### config.mk
export PLATFORM = ihp-sg13g2
export DESIGN_NAME = lsu_mem_ctrl_flat
export DESIGN_NICKNAME = d
export VERILOG_FILES = /design/src/rtl/lsu_pkg.sv /design/src/rtl/lsu_mem_ctrl_if.sv /design/src/rtl/lsu_lane_align.sv /design/src/rtl/lsu_mem_ctrl.sv /design/src/flat_wrapper.sv
export SDC_FILE = /design/constraint.sdc
export NUM_CORES = 1
export LEC_CHECK = 0
export CAP_MARGIN = 20
export CORE_ASPECT_RATIO = 1.75
export CORE_MARGIN = 25
export CORE_UTILIZATION = 40
export DETAILED_ROUTE_END_ITERATION = 16
export DONT_BUFFER_PORTS = 1
export HOLD_SLACK_MARGIN = 0.08
export PLACE_DENSITY = 0.65
export SLEW_MARGIN = 10
export SYNTH_ARGS = -nofsm -noshare
export SYNTH_HDL_FRONTEND = slang
export SYNTH_SLANG_ARGS = --single-unit
### constraint.sdc
create_clock -name clk -period 1.6 [get_ports clk]
set_input_delay 0.32 -clock clk [delete_from_list [all_inputs] [get_ports clk]]
set_output_delay 0.32 -clock clk [all_outputs]
set_load 0.01 [all_outputs]
### src/rtl/lsu_pkg.sv
// Shared types and constants for the load/store unit: access-size codes,
// controller states, memory write-enable codes and alignment helpers.
package lsu_pkg;

  // Access size encodings carried on req_size (3 is reserved and behaves as a word)
  localparam logic [1:0] SZ_B = 2'd0;
  localparam logic [1:0] SZ_H = 2'd1;
  localparam logic [1:0] SZ_W = 2'd2;

  // Memory write-enable codes; the unit only ever issues full-word writes
  localparam logic [1:0] WE_NONE = 2'd0;
  localparam logic [1:0] WE_WORD = 2'd3;

  typedef enum logic [1:0] {
    IDLE = 2'd0,
    RD   = 2'd1,
    WR   = 2'd2,
    DONE = 2'd3
  } state_t;

  // Word and the reserved code both move a full 32-bit word
  function automatic logic is_word_size(input logic [1:0] size);
    return (size == SZ_W) || (size == 2'd3);
  endfunction

  // Half needs addr[0]=0, word needs addr[1:0]=0; bytes are always aligned
  function automatic logic is_misaligned(input logic [1:0] size, input logic [1:0] addr_lo);
    return ((size == SZ_H) && addr_lo[0]) || (is_word_size(size) && (addr_lo != 2'd0));
  endfunction

endpackage

### src/rtl/lsu_mem_ctrl_if.sv
// Request/response handshake and memory-side bus of the load/store unit.
// Optional macro LSU_MISALIGN_TRAP_EN adds the rsp_err response flag.
interface lsu_mem_ctrl_if #(
  parameter int ADDR_W = 32
);
  // Pipeline request side
  logic              req_valid;
  logic              req_ready;
  logic              req_we;
  logic [1:0]        req_size;
  logic              req_unsigned;
  logic [ADDR_W-1:0] req_addr;
  logic [31:0]       req_wdata;
  // Completion side
  logic              rsp_valid;
  logic [31:0]       rsp_rdata;
`ifdef LSU_MISALIGN_TRAP_EN
  logic              rsp_err;
`endif
  // Word-addressed data memory side
  logic [31:0]       mem_addr;
  logic [31:0]       mem_wdata;
  logic [1:0]        mem_we;
  logic [31:0]       mem_rdata;

  // Upstream pipeline plus the memory model sit on the master side
  modport master (
    output req_valid, req_we, req_size, req_unsigned, req_addr, req_wdata,
    input  req_ready, rsp_valid, rsp_rdata,
`ifdef LSU_MISALIGN_TRAP_EN
    input  rsp_err,
`endif
    input  mem_addr, mem_wdata, mem_we,
    output mem_rdata
  );

  // The load/store unit itself
  modport slave (
    input  req_valid, req_we, req_size, req_unsigned, req_addr, req_wdata,
    output req_ready, rsp_valid, rsp_rdata,
`ifdef LSU_MISALIGN_TRAP_EN
    output rsp_err,
`endif
    output mem_addr, mem_wdata, mem_we,
    input  mem_rdata
  );

endinterface

### src/rtl/lsu_lane_align.sv
// Combinational lane logic: picks and extends the load lane out of a word,
// and merges store data into the addressed lane of an old word.
module lsu_lane_align
  import lsu_pkg::*;
(
  input  logic [1:0]  size,
  input  logic        uns,
  input  logic [1:0]  addr_lo,
  input  logic [31:0] base,
  input  logic [31:0] wdata,
  output logic [31:0] load_data,
  output logic [31:0] merged
);

  logic [7:0]  byte_v;
  logic [15:0] half_v;

  // Load path: select the lane, then sign- or zero-extend it
  always_comb begin
    byte_v = base[7:0];
    case (addr_lo)
      2'd1:    byte_v = base[15:8];
      2'd2:    byte_v = base[23:16];
      2'd3:    byte_v = base[31:24];
      default: byte_v = base[7:0];
    endcase
    half_v = addr_lo[1] ? base[31:16] : base[15:0];
    case (size)
      SZ_B:    load_data = uns ? {24'd0, byte_v} : {{24{byte_v[7]}}, byte_v};
      SZ_H:    load_data = uns ? {16'd0, half_v} : {{16{half_v[15]}}, half_v};
      default: load_data = base;
    endcase
  end

  // Store path: each byte lane either takes new data or keeps the old byte
  for (genvar gi = 0; gi < 4; gi++) begin : g_lane
    localparam logic [1:0] LANE = 2'(gi);
    logic       sel;
    logic [7:0] src;

    // Decide whether this lane is written and which store byte feeds it
    always_comb begin
      case (size)
        SZ_B: begin
          sel = (addr_lo == LANE);
          src = wdata[7:0];
        end
        SZ_H: begin
          sel = (addr_lo[1] == LANE[1]);
          src = LANE[0] ? wdata[15:8] : wdata[7:0];
        end
        default: begin
          sel = 1'b1;
          src = wdata[8*gi +: 8];
        end
      endcase
    end

    assign merged[8*gi +: 8] = sel ? src : base[8*gi +: 8];
  end

endmodule

### src/rtl/lsu_mem_ctrl.sv
// Load/store unit in front of the word-addressed data memory. Sub-word
// stores are done as read-modify-write so memory only sees full words.
// Optional macro LSU_MISALIGN_TRAP_EN: misaligned half/word requests
// complete immediately with rsp_err=1 and no memory access.
module lsu_mem_ctrl
  import lsu_pkg::*;
#(
  parameter int ADDR_W    = 32,
  parameter int MEM_DEPTH = 1024,
  parameter int IDX_W     = 10
) (
  input logic         clk,
  input logic         rst,
  lsu_mem_ctrl_if.slave bus
);

  if (MEM_DEPTH != (1 << IDX_W)) begin : g_depth_check
    $error("MEM_DEPTH must equal 2**IDX_W");
  end

  state_t            state_reg, state_next;
  logic              we_reg;
  logic [1:0]        size_reg;
  logic              uns_reg;
  logic [IDX_W+1:0]  addr_reg;
  logic [31:0]       wdata_reg;
  logic [31:0]       old_reg;
  logic [31:0]       rdata_reg;
`ifdef LSU_MISALIGN_TRAP_EN
  logic              err_reg;
`endif

  logic              accept;
  logic              trap_hit;
  logic [IDX_W-1:0]  idx;
  logic [31:0]       lane_base;
  logic [31:0]       load_data;
  logic [31:0]       merged;

  logic              req_ready_c;
  logic              rsp_valid_c;
  logic [1:0]        mem_we_c;
  logic [31:0]       mem_addr_c;
  logic [31:0]       mem_wdata_c;

  // Address bits above the memory window are deliberately ignored (wrap)
  logic unused_addr_hi;
  assign unused_addr_hi = ^bus.req_addr[ADDR_W-1:IDX_W+2];

  assign accept = (state_reg == IDLE) && bus.req_valid;
  assign idx    = addr_reg[IDX_W+1:2];

`ifdef LSU_MISALIGN_TRAP_EN
  assign trap_hit = is_misaligned(bus.req_size, bus.req_addr[1:0]);
`else
  assign trap_hit = 1'b0;
`endif

  // In RD the old word is live on mem_rdata; in WR it comes from the capture
  assign lane_base = (state_reg == RD) ? bus.mem_rdata : old_reg;

  lsu_lane_align u_align (
    .size      (size_reg),
    .uns       (uns_reg),
    .addr_lo   (addr_reg[1:0]),
    .base      (lane_base),
    .wdata     (wdata_reg),
    .load_data (load_data),
    .merged    (merged)
  );

  // State register; reset drops straight to IDLE so any pending write dies
  always_ff @(posedge clk or negedge rst) begin
    if (!rst) state_reg <= IDLE;
    else      state_reg <= state_next;
  end

  // Next-state and state-decoded memory/handshake outputs
  always_comb begin
    state_next  = state_reg;
    req_ready_c = 1'b0;
    rsp_valid_c = 1'b0;
    mem_we_c    = WE_NONE;
    mem_addr_c  = 32'd0;
    mem_wdata_c = 32'd0;
    case (state_reg)
      IDLE: begin
        req_ready_c = 1'b1;
        if (bus.req_valid) begin
          if (trap_hit)
            state_next = DONE;
          else if (bus.req_we && is_word_size(bus.req_size))
            state_next = WR;
          else
            state_next = RD;
        end
      end
      RD: begin
        mem_addr_c = {{(32-IDX_W){1'b0}}, idx};
        // Present the merge result already, so mem_wdata is steady into WR
        if (we_reg) mem_wdata_c = merged;
        state_next = we_reg ? WR : DONE;
      end
      WR: begin
        mem_addr_c  = {{(32-IDX_W){1'b0}}, idx};
        mem_we_c    = WE_WORD;
        mem_wdata_c = merged;
        state_next  = DONE;
      end
      DONE: begin
        rsp_valid_c = 1'b1;
        state_next  = IDLE;
      end
      default: state_next = IDLE;
    endcase
  end

  // Request latch, old-word capture and load result register
  always_ff @(posedge clk or negedge rst) begin
    if (!rst) begin
      we_reg    <= 1'b0;
      size_reg  <= SZ_B;
      uns_reg   <= 1'b0;
      addr_reg  <= '0;
      wdata_reg <= 32'd0;
      old_reg   <= 32'd0;
      rdata_reg <= 32'd0;
`ifdef LSU_MISALIGN_TRAP_EN
      err_reg   <= 1'b0;
`endif
    end else begin
      if (accept) begin
        we_reg    <= bus.req_we;
        size_reg  <= bus.req_size;
        uns_reg   <= bus.req_unsigned;
        addr_reg  <= bus.req_addr[IDX_W+1:0];
        wdata_reg <= bus.req_wdata;
        // A trapped load reports zero data
        if (trap_hit && !bus.req_we) rdata_reg <= 32'd0;
`ifdef LSU_MISALIGN_TRAP_EN
        err_reg   <= trap_hit;
`endif
      end
      if (state_reg == RD) begin
        old_reg <= bus.mem_rdata;
        if (!we_reg) rdata_reg <= load_data;
      end
    end
  end

  assign bus.req_ready = req_ready_c;
  assign bus.rsp_valid = rsp_valid_c;
  // Stores complete with zero data; the last load result is otherwise held
  assign bus.rsp_rdata = (rsp_valid_c && we_reg) ? 32'd0 : rdata_reg;
  assign bus.mem_we    = mem_we_c;
  assign bus.mem_addr  = mem_addr_c;
  assign bus.mem_wdata = mem_wdata_c;
`ifdef LSU_MISALIGN_TRAP_EN
  assign bus.rsp_err   = rsp_valid_c && err_reg;
`endif

endmodule

### src/flat_wrapper.sv
// flat-port wrapper written by rule: the top's interface ports become plain ports
module lsu_mem_ctrl_flat import lsu_pkg::*;
#(
  parameter int ADDR_W    = 32,
  parameter int MEM_DEPTH = 1024,
  parameter int IDX_W     = 10
)
  (clk, rst, bus_req_valid, bus_req_we, bus_req_size, bus_req_unsigned, bus_req_addr, bus_req_wdata, bus_req_ready, bus_rsp_valid, bus_rsp_rdata, bus_mem_addr, bus_mem_wdata, bus_mem_we, bus_mem_rdata);
  lsu_mem_ctrl_if #(.ADDR_W(ADDR_W)) bus_i ();
  input logic clk;
  input logic rst;
  input wire logic [$bits(bus_i.req_valid)-1:0] bus_req_valid;
  input wire logic [$bits(bus_i.req_we)-1:0] bus_req_we;
  input wire logic [$bits(bus_i.req_size)-1:0] bus_req_size;
  input wire logic [$bits(bus_i.req_unsigned)-1:0] bus_req_unsigned;
  input wire logic [$bits(bus_i.req_addr)-1:0] bus_req_addr;
  input wire logic [$bits(bus_i.req_wdata)-1:0] bus_req_wdata;
  output wire logic [$bits(bus_i.req_ready)-1:0] bus_req_ready;
  output wire logic [$bits(bus_i.rsp_valid)-1:0] bus_rsp_valid;
  output wire logic [$bits(bus_i.rsp_rdata)-1:0] bus_rsp_rdata;
  output wire logic [$bits(bus_i.mem_addr)-1:0] bus_mem_addr;
  output wire logic [$bits(bus_i.mem_wdata)-1:0] bus_mem_wdata;
  output wire logic [$bits(bus_i.mem_we)-1:0] bus_mem_we;
  input wire logic [$bits(bus_i.mem_rdata)-1:0] bus_mem_rdata;
  assign bus_i.req_valid = bus_req_valid;
  assign bus_i.req_we = bus_req_we;
  assign bus_i.req_size = bus_req_size;
  assign bus_i.req_unsigned = bus_req_unsigned;
  assign bus_i.req_addr = bus_req_addr;
  assign bus_i.req_wdata = bus_req_wdata;
  assign bus_req_ready = bus_i.req_ready;
  assign bus_rsp_valid = bus_i.rsp_valid;
  assign bus_rsp_rdata = bus_i.rsp_rdata;
  assign bus_mem_addr = bus_i.mem_addr;
  assign bus_mem_wdata = bus_i.mem_wdata;
  assign bus_mem_we = bus_i.mem_we;
  assign bus_i.mem_rdata = bus_mem_rdata;
  lsu_mem_ctrl #(.ADDR_W(ADDR_W), .MEM_DEPTH(MEM_DEPTH), .IDX_W(IDX_W)) u_core (.clk(clk), .rst(rst), .bus(bus_i));
endmodule
==> results.toml, run 1 <==
[die]
die_area_sq_um = 48390
die_x_um = 177.3
ioPinCount = 203
core.rowCount = 58
tap-cell-count = 0
die_h_um = 272.8
initial_core_util = 0.4086
core_sq_um = 27780

[global_routing]
grt_pass1_vias = 5418
grt_first_pass_wirelength_um = 44700
antenna_found_initial = 0
grt_use_total = 0.08695
grt_max_degree = 115
grt_overflow = 0

[logic_synthesis]
synth-seq-cells = 114
synth_area_sq_um = 11350
seq_area_frac_synth = 0.4921
syn_avg_cell_area_sq_um = 17.46
synth_warnings = 1
syn_inst = 650
synthDistinctLibCells = 28

[drt]
firstDrtPassIters = 5
wire_per_inst_um = 36.63
drc = 0
route.metal4.wl_um = 2037
metal2_length_um = 16820
wl_um = 31760
route.metal3.wl_um = 12900
via_count = 5557
drtIter0Drc = 513
final_antenna_net_count = 0
via_per_inst = 6.409

[run_status]
status = "finished, violations left"
violations = "fanout limit, setup timing"

[placement]
place.gp.congestion = 0.5492
dp_cells = 694
dp_hpwl_um = 23720
io_buffers = 0

[sta]
final-setup-viol-count = 16
maxSlewHeadroom = 0.8545
rsz0062_at_grt = "yes"
drv_fanout = 1
final_max_slew_viol_count = 0
finClkSkew_ns = 0.01035
fin_crit_ns = 1.677
timing.final.crit_share = 1.048
fmax_mhz = 596.2
finalHoldViolations = 0
worstMarginPinSlew_ns = 0.3649
timing.final.ws_setup_ns = -0.07730

[final_layout]
fin_nets = 958
layout_commonest_cell = "dfrbpq_1"
final_cell_mix = "dfrbpq_1 (110), buf_1 (98), mux2_1 (80), a21oi_1 (66), and2_1 (51)"
drive_gt1_frac = 0.2422
antennaDiodeCount = 0
multi_input_area_sq_um = 5291
area_growth_pct = 33.76
fillers = 1453
layoutNonFillerInstCount = 867
regArea_sq_um = 5592

[critical_path]
setup.worst_path.end = "bus_mem_wdata[9]"
slowest_delay_ns = 0.18
crit_fanout = 6
path_cells = "nand2b_2 -> buf_8 -> buf_1 -> buf_8 -> mux2_1 -> nor2_2 -> nor3_2 -> buf_2"
arrival_ns = 1.36
endpoint_kind = "output pin"
rr_startpoint = "u_core.state_reg[1]"
r2r_slack_ns = 0.03
critPathKind = "register to output pin"
startpoint = "u_core.state_reg[1]"
worstPathRequired_ns = 1.28
ff2ff_path_depth = 10
cpMostUsedCell = "buf_8"
cp_slowest_cell = "dfrbpq_2"
timing.rr.end = "u_core.rdata_reg[27]"
start_kind = "register"

[clocking]
cts_root_buffer = "buf_8"
ctsHtreeMaxLevel = 5
cts_made_buffers = 49
clock_sinks = 114
cts_tree = "built"
clock_latency_ns = 0.37
path_clk_slew_ns = 0.02
cts_buffer_depth = 3

[hold_path]
worst_hold_path_type = "primary input to async pin"

[run]
cap_viol_max_count = 0
==> layer usage <==
layer | vias to the layer above | track usage | share of wire
Metal2 | 2610 | 0.2297 | 0.53
Metal5 | - | 0 | 0.00019
Metal4 | 2 | 0.01085 | 0.064
Metal1 | 2727 | - | -
Metal3 | 218 | 0.1206 | 0.41
==> cell type report <==
cell class	count	share of cell area
Inverter	20	0.007290
Multi-Input combinational cell	440	0.3485
Timing Repair Buffer	208	0.1613
Tie cell	22	0.01052
Clock buffer	49	0.09907
Clock inverter	14	0.005019
Sequential cell	114	0.3683
==> cells in the mapped netlist <==
library cell | instances | area, sq um
a21oi_2 | 3 | 43.55
nor2b_1 | 2 | 18.14
nand2b_1 | 3 | 27.22
a21oi_1 | 82 | 743.9
o21ai_1 | 2 | 18.14
mux2_1 | 101 | 1833
inv_1 | 20 | 108.9
dfrbpq_1 | 114 | 5585
nor3_2 | 1 | 16.33
buf_2 | 15 | 136.1
mux4_1 | 2 | 76.20
tielo | 1 | 7.258
and3_1 | 1 | 12.70
buf_16 | 1 | 45.36
buf_1 | 49 | 355.6
a221oi_1 | 16 | 232.2
a22oi_1 | 27 | 292.9
nand3_1 | 1 | 9.072
buf_4 | 7 | 101.6
nand2b_2 | 1 | 14.52
mux2_2 | 2 | 39.92
a21o_1 | 1 | 12.70
or2_1 | 3 | 27.22
buf_8 | 3 | 70.76
nor2_1 | 72 | 522.5
and2_1 | 53 | 480.8
nand2_1 | 49 | 355.6
nor3_1 | 18 | 163.3
==> worst min-delay path by stage <==
| stage | startpoint | end | slack [ns] |
|---|---|---|---|
| after floorplan | u_core.rdata_reg[0] | u_core.rdata_reg[0] | 0.28 |
| after global placement | u_core.rdata_reg[3] | u_core.rdata_reg[3] | 0.29 |
| after detailed placement | u_core.rdata_reg[2] | u_core.rdata_reg[2] | 0.29 |
| after CTS | bus_mem_rdata[2] | u_core.old_reg[2] | 0.08 |
| after global routing | bus_req_addr[0] | u_core.addr_reg[0] | 0.09 |
| final | rst | u_core.addr_reg[2] | 0.07 |
==> per-stage QoR <==
| step | setup TNS [ns] | util | setup WS (ns) | hold WS (ns) | instance area, sq um |
|---|---|---|---|---|---|
| after detailed placement | 0 | 0.4176 | 0.07490 | 0.2948 | 11600 |
| final | -0.6096 | 0.5465 | -0.07730 | 0.06504 | 15180 |
| after global routing | -3.437 | 0.5465 | -0.1646 | 0.08546 | 15180 |
| after floorplan | 0 | - | 0.3190 | 0.2775 | 11500 |
| after global placement | 0 | 0.4176 | 0.1500 | 0.2901 | 11600 |
| after CTS | -0.5128 | 0.5266 | -0.05987 | 0.08086 | 14630 |
==> kinds of logic after synthesis <==
kind of cell	share of synthesized area
mux	0.1717
compound gates	0.1184
buf+inv	0.07210
flops	0.4921
other cells	0.0006394
simple gates	0.1452
==> critical path, delay by kind of cell, from the launching register on <==
kind                   cells  cell delay, ns
flip-flops                 1            0.18
buffers and inverters      4            0.39
multiplexers               1            0.15
AND/OR/NAND/NOR            3            0.27
==> repair_timing <==
action / CTS / global route
gates resized for setup: 109 / 47
pin swaps: 20 / 27
endpoints found under the hold margin: 43 / 3
setup buffers: 30 / 32
setup endpoints to repair: 46 / 67
hold buffers: 43 / 3
Power of run 1 is left out: the tool's default activity adds up to more than one toggle a clock period on the data nets, which glitch-free logic cannot reach.
==> run 2, diff against run 1 <==
- BUFFER_PORTS_ARGS: not set -> -buffer_cell sg13g2_buf_2
- CORE_ASPECT_RATIO: 1.75 -> 1.25
- DONT_BUFFER_PORTS: 1 -> not set
- PLACE_DENSITY: 0.65 -> 0.73
==> run 2 against run 1 <==
Against the previous run: the flow still finishes with violations (fanout limit, setup timing); via count rose by 4.8%; non-clock buffer count rose by 98; final area rose by 3.6%; sequential share of layout area fell by 1.3 points; maximum frequency fell by 2.8%; clock skew rose by 0.0020 ns; die area fell by 1.2%; register-to-register slack improved by 0.06 ns; setup slack got worse by 0.048 ns; first-iteration DRC count fell by 10%; flip-flop and latch count did not move; core utilization rose by 2.1 points; critical path type unchanged.
==> results.toml, run 2 (synthesis gave the netlist of run 1 again) <==
[sta]
drv_fanout = 1
final-setup-viol-count = 34
tns_ns = -2.900
finalHoldViolations = 0
maxSlewHeadroom = 0.8796
final_max_slew_viol_count = 0
finClkSkew_ns = 0.01231
timing.final.ws_setup_ns = -0.1256
timing.final.crit_share = 1.078
fin_crit_ns = 1.726
fmax_mhz = 579.5
worstMarginPinSlew_ns = 0.3019
rsz0062_at_grt = "yes"
holdWs_ns = 0.1448

[pwr]
leakage_uw = 0.8848
total_power_uw = 18500
vdd_drop_max_v = 0.01994
p_per_area_nw_per_um2 = 1176

[die]
initial_core_util = 0.4092
die_h_um = 238.3
ioPinCount = 203
core_sq_um = 27740
die_x_um = 200.7
die_area_sq_um = 47830
core.rowCount = 49
tap-cell-count = 0

[clocking]
clock_latency_ns = 0.37
cts_made_buffers = 49
clock_sinks = 114
cts_tree = "built"
cts_buffer_depth = 3
cts_root_buffer = "buf_8"
ctsHtreeMaxLevel = 5
path_clk_slew_ns = 0.02

[critical_path]
setup.worst_path.end = "bus_mem_wdata[30]"
crit_fanout = 8
r2r_slack_ns = 0.09
start_kind = "register"
critPathKind = "register to output pin"
endpoint_kind = "output pin"
worstPathRequired_ns = 1.28
ff2ff_path_depth = 10
rr_startpoint = "u_core.state_reg[1]"
startpoint = "u_core.state_reg[1]"
timing.rr.end = "u_core.rdata_reg[26]"
arrival_ns = 1.41

[global_routing]
grt_max_degree = 17
grt_pass1_vias = 5819
grt_first_pass_wirelength_um = 44640
grt_overflow = 0
antenna_found_initial = 0
grt_use_total = 0.08582

[hold_path]
min_path_cells = 2
worst_hold_path_type = "primary input to register"

[run_status]
status = "finished, violations left"
violations = "fanout limit, setup timing"

[drt]
final_antenna_net_count = 0
via_per_inst = 6.032
wl_um = 31000
via_count = 5821
firstDrtPassIters = 4
drtIter0Drc = 460
wire_per_inst_um = 32.13
drc = 0

[run]
cap_viol_max_count = 0

[final_layout]
final_area_sq_um = 15730
drive_gt1_frac = 0.3461
final_core_utilization = 0.5672
antennaDiodeCount = 0
layout_commonest_cell = "buf_2"
fin_nets = 1056
area_growth_pct = 38.60
final_cell_mix = "buf_2 (176), dfrbpq_1 (112), buf_1 (105), mux2_1 (85), a21oi_1 (69)"

[placement]
place_area_sq_um = 13070
io_buffers = 160
place.gp.congestion = 0.5404
dp_hpwl_um = 23860
[run 2: changes by cell type in the layout (fill, tap and decap cells not counted), sizes merged]
cell and change:
dlygate4sd3 -46, buf +144
[run 2: report_power, final]
part / switching [uW] / total, uW / internal [uW]
Clock: 1160 / 4150 / 2980
Sequential: 506 / 6360 / 5860
Combinational: 4080 / 7990 / 3910
[run 2: routing by layer]
layer,wire (um),GRT usage,part of all wire,vias up
Metal5,0,0,0,-
Metal1,-,-,-,2925
Metal3,13050,0.1300,0.42,219
Metal4,1662,0.004546,0.054,0
Metal2,16290,0.2171,0.53,2677
[run 2: repair_timing]
| item | 4_1_cts | 5_1_grt |
|---|---|---|
| gates resized for setup | 98 | 37 |
| hold buffers | 0 | 0 |
| endpoints found under the setup margin | 64 | 79 |
| cloned | 0 | 0 |
| pin swaps | 13 | 25 |
| setup buffers | 31 | 15 |
[run 2: critical path: stages (launching register included)]
cell,delay (ns)
dfrbpq_2,0.18
nand2b_2,0.17
buf_8,0.13
buf_16,0.08
mux2_2,0.16
a21oi_1,0.15
nor2_2,0.07
buf_2,0.09
[run 2: stage by stage]
stage,setup slack (ns),instances
2_1_floorplan,0.3190,671
3_3_place_gp,0.1023,857
3_5_place_dp,0.08984,857
4_1_cts,-0.1601,950
5_1_grt,-0.2314,965
6_report,-0.1256,965
[run 2: how the worst min path moves through the flow]
| stage | slack [ns] | endpoint | start |
|---|---|---|---|
| 4_1_cts | 0.13 | u_core.state_reg[1] | bus_req_we |
| 2_1_floorplan | 0.28 | u_core.rdata_reg[0] | u_core.rdata_reg[0] |
| 6_report | 0.14 | u_core.wdata_reg[24] | bus_req_wdata[24] |
| 5_1_grt | 0.11 | u_core.wdata_reg[29] | bus_req_wdata[29] |
| 3_5_place_dp | 0.30 | u_core.rdata_reg[8] | u_core.rdata_reg[8] |
| 3_3_place_gp | 0.29 | u_core.rdata_reg[13] | u_core.rdata_reg[13] |
[run 2: area by class of cell]
type	instances	area, sq um
tie	22	159.7
timing repair buffer	306	3037
inverter	20	110.7
sequential	114	5588
multi-input combinational	440	5256
clock inverter	14	76.20
clock buffer	49	1504
fill	1475	12010
Power figures use the tool's default switching activity.
==> run 3, diff against run 2 <==
- ABC_AREA: not set -> 1
- CORE_UTILIZATION: 40 -> 41
- PLACE_DENSITY: 0.73 -> 0.75
==> run 3 against run 2 <==
Against the previous run: the flow still finishes with violations (fanout limit, setup timing); sequential power decreased by 2%; setup slack got worse by 0.027 ns; first-iteration DRC count increased by 9.3%; clock skew decreased by 0.0050 ns; non-clock buffer count increased by 53; routed wire length increased by 8.8%; critical path depth increased by 3; maximum frequency decreased by 1.6%; die area decreased by 1.7%; critical path type unchanged; largest power group unchanged.
==> results.toml, run 3 <==
[run_status]
status = "finished, violations left"
violations = "fanout limit, setup timing"

[final_layout]
layout_commonest_cell = "buf_2"
fillers = 1305
multi_input_area_sq_um = 4774
fin_nets = 1178
drive_gt1_frac = 0.3643
antennaDiodeCount = 0
regArea_sq_um = 5594
final_cell_mix = "buf_2 (192), buf_1 (126), dfrbpq_1 (109), inv_1 (84), nor2_1 (61)"
area_growth_pct = 43.71

[pwr]
sw_frac_of_total = 0.3197
combPwrFrac = 0.447
p_int_uw = 12840
clkPwrFrac = 0.221
leakage_uw = 0.8202
seq_power_share = 0.331
p_per_area_nw_per_um2 = 1153
vdd_drop_max_v = 0.07856
power.switching_uw = 6031

[clocking]
clock_sinks = 114
cts_root_buffer = "buf_8"
postCtsHoldBufs = 0
ctsHtreeMaxLevel = 5
path_clk_slew_ns = 0.02
cts_buffer_depth = 3
cts_made_buffers = 49
clock_latency_ns = 0.37
cts_tree = "built"

[drt]
route.metal4.wl_um = 3016
route.metal3.wl_um = 13970
drtIter0Drc = 503
metal2_length_um = 16750
final_antenna_net_count = 0
drc = 0
wire_per_inst_um = 31.03
via_per_inst = 5.881
firstDrtPassIters = 5
wl_um = 33740
via_count = 6393

[critical_path]
start_kind = "register"
arrival_ns = 1.43
crit_fanout = 4
ff2ff_path_depth = 15
rr_startpoint = "u_core.state_reg[0]"
critPathKind = "register to output pin"
timing.rr.end = "u_core.rdata_reg[0]"
endpoint_kind = "output pin"
r2r_slack_ns = 0
worstPathRequired_ns = 1.28

[logic_synthesis]
synth_common_cells = "dfrbpq_1 (114), inv_1 (75), nor2_1 (70), a21oi_1 (67), o21ai_1 (60)"
synth_area_sq_um = 11390
synthTopCellsByArea = "dfrbpq_1 (49%), mux2_1 (6.9%), a21oi_1 (5.3%)"
seq_area_frac_synth = 0.4906
syn_avg_cell_area_sq_um = 15.95
synth-seq-cells = 114
synthDistinctLibCells = 29
yosys.area.top_type_share = 0.4906
synth_warnings = 1
synth_ff_type = "dfrbpq_1"
yosysMostFrequentCell = "dfrbpq_1"
synth_top_area_cell = "dfrbpq_1"
syn_inst = 714

[die]
initial_core_util = 0.4231
tap-cell-count = 0
die_h_um = 236.3
ioPinCount = 203
die_area_sq_um = 47040
die_x_um = 199.1
core_sq_um = 26910
core.rowCount = 48

[hold_path]
worst_hold_path_type = "primary input to register"
min_path_cells = 3
min_to = "u_core.wdata_reg[2]"
worstHoldStart = "bus_req_wdata[2]"

[sta]
tns_ns = -2.883
fin_crit_ns = 1.753
drv_fanout = 1
timing.final.crit_share = 1.096
finalHoldViolations = 0
timing.final.ws_setup_ns = -0.1528
final-setup-viol-count = 32
holdWs_ns = 0.1386
finClkSkew_ns = 0.007319
rsz0062_at_grt = "yes"
final_max_slew_viol_count = 0
fmax_mhz = 570.5
maxSlewHeadroom = 0.8928
worstMarginPinSlew_ns = 0.2687

[global_routing]
antenna_found_initial = 0
grt_max_degree = 17
grt_overflow = 0
grt_use_total = 0.09298
grt_pass1_vias = 6181
grt_first_pass_wirelength_um = 47380

[run]
cap_viol_max_count = 0

[placement]
dp_hpwl_um = 24630
io_buffers = 160
place.gp.congestion = 0.5553
==> run 3: final cells by class <==
| class | instances | share of cell area |
|---|---|---|
| Timing Repair Buffer | 359 | 0.2292 |
| Multi-Input combinational cell | 447 | 0.2917 |
| Clock buffer | 49 | 0.09193 |
| Tie cell | 22 | 0.009758 |
| Clock inverter | 14 | 0.004657 |
| Inverter | 82 | 0.03083 |
| Sequential cell | 114 | 0.3419 |
==> run 3: how the worst max path moves through the flow <==
stage                        start                end  slack (ns)  cells after the start
2_1_floorplan   u_core.size_reg[0]  bus_mem_wdata[14]        0.28                     12
4_1_cts        u_core.state_reg[1]  bus_mem_wdata[20]       -0.08                      9
6_report        u_core.size_reg[0]   bus_mem_wdata[2]       -0.15                     10
3_3_place_gp   u_core.state_reg[0]  bus_mem_wdata[18]        0.10                      7
5_1_grt        u_core.state_reg[0]   bus_mem_wdata[8]       -0.23                      8
3_5_place_dp   u_core.state_reg[0]  bus_mem_wdata[18]         0.1                      7
==> run 3: power groups by stage <==
stage	combinational [uW]	clock [uW]	sequential [uW]
6_report	8440	4180	6250
5_1_grt	9130	4350	6330
4_1_cts	7700	4180	6220
3_5_place_dp	6260	0	6230
3_3_place_gp	6170	0	6200
2_1_floorplan	4010	0	6060
==> run 3: critical path, cell delays in order (launching register included) <==
cell and delay, ns:
dfrbpq_2 0.22, inv_8 0.03, nor2_2 0.06, nand2_2 0.07
nand2_2 0.06, buf_2 0.09, nand2b_2 0.12, buf_8 0.12
buf_2 0.08, a21oi_1 0.09, buf_2 0.12
==> run 3: metrics by stage <==
stage | cell area, sq um | total power, uW | std cells | setup WS (ns) | util
after global placement | 13140 | 12370 | 936 | 0.1008 | 0.4884
after CTS | 15980 | 18110 | 1084 | -0.08297 | 0.5939
after global routing | 16360 | 19800 | 1087 | -0.2281 | 0.6080
after floorplan | 11540 | 10070 | 735 | 0.2780 | -
final | 16360 | 18870 | 1087 | -0.1528 | 0.6080
after detailed placement | 13140 | 12490 | 936 | 0.09871 | 0.4884
==> run 3: timing repair <==
item                       CTS  global route
gates resized for setup    104            54
pin swaps                   30            29
setup buffers               85            23
setup endpoints to repair   47            95
==> run 3: cells by family after synthesis <==
| group | count (synthesis) | synth area share |
|---|---|---|
| multiplexers | 43 | 0.06853 |
| AO/OA/AOI/OAI | 175 | 0.1516 |
| buffers and inverters | 152 | 0.1066 |
| flip-flops | 114 | 0.4906 |
| other | 1 | 0.0006375 |
| AND/OR/NAND/NOR | 229 | 0.1820 |
==> run 3: layer usage <==
layer / part of all wire / GRT usage / vias to the layer above
Metal5: 0.000089 / 0 / -
Metal4: 0.089 / 0.01290 / 2
Metal3: 0.41 / 0.1360 / 357
Metal2: 0.50 / 0.2356 / 2883
Metal1: - / - / 3151
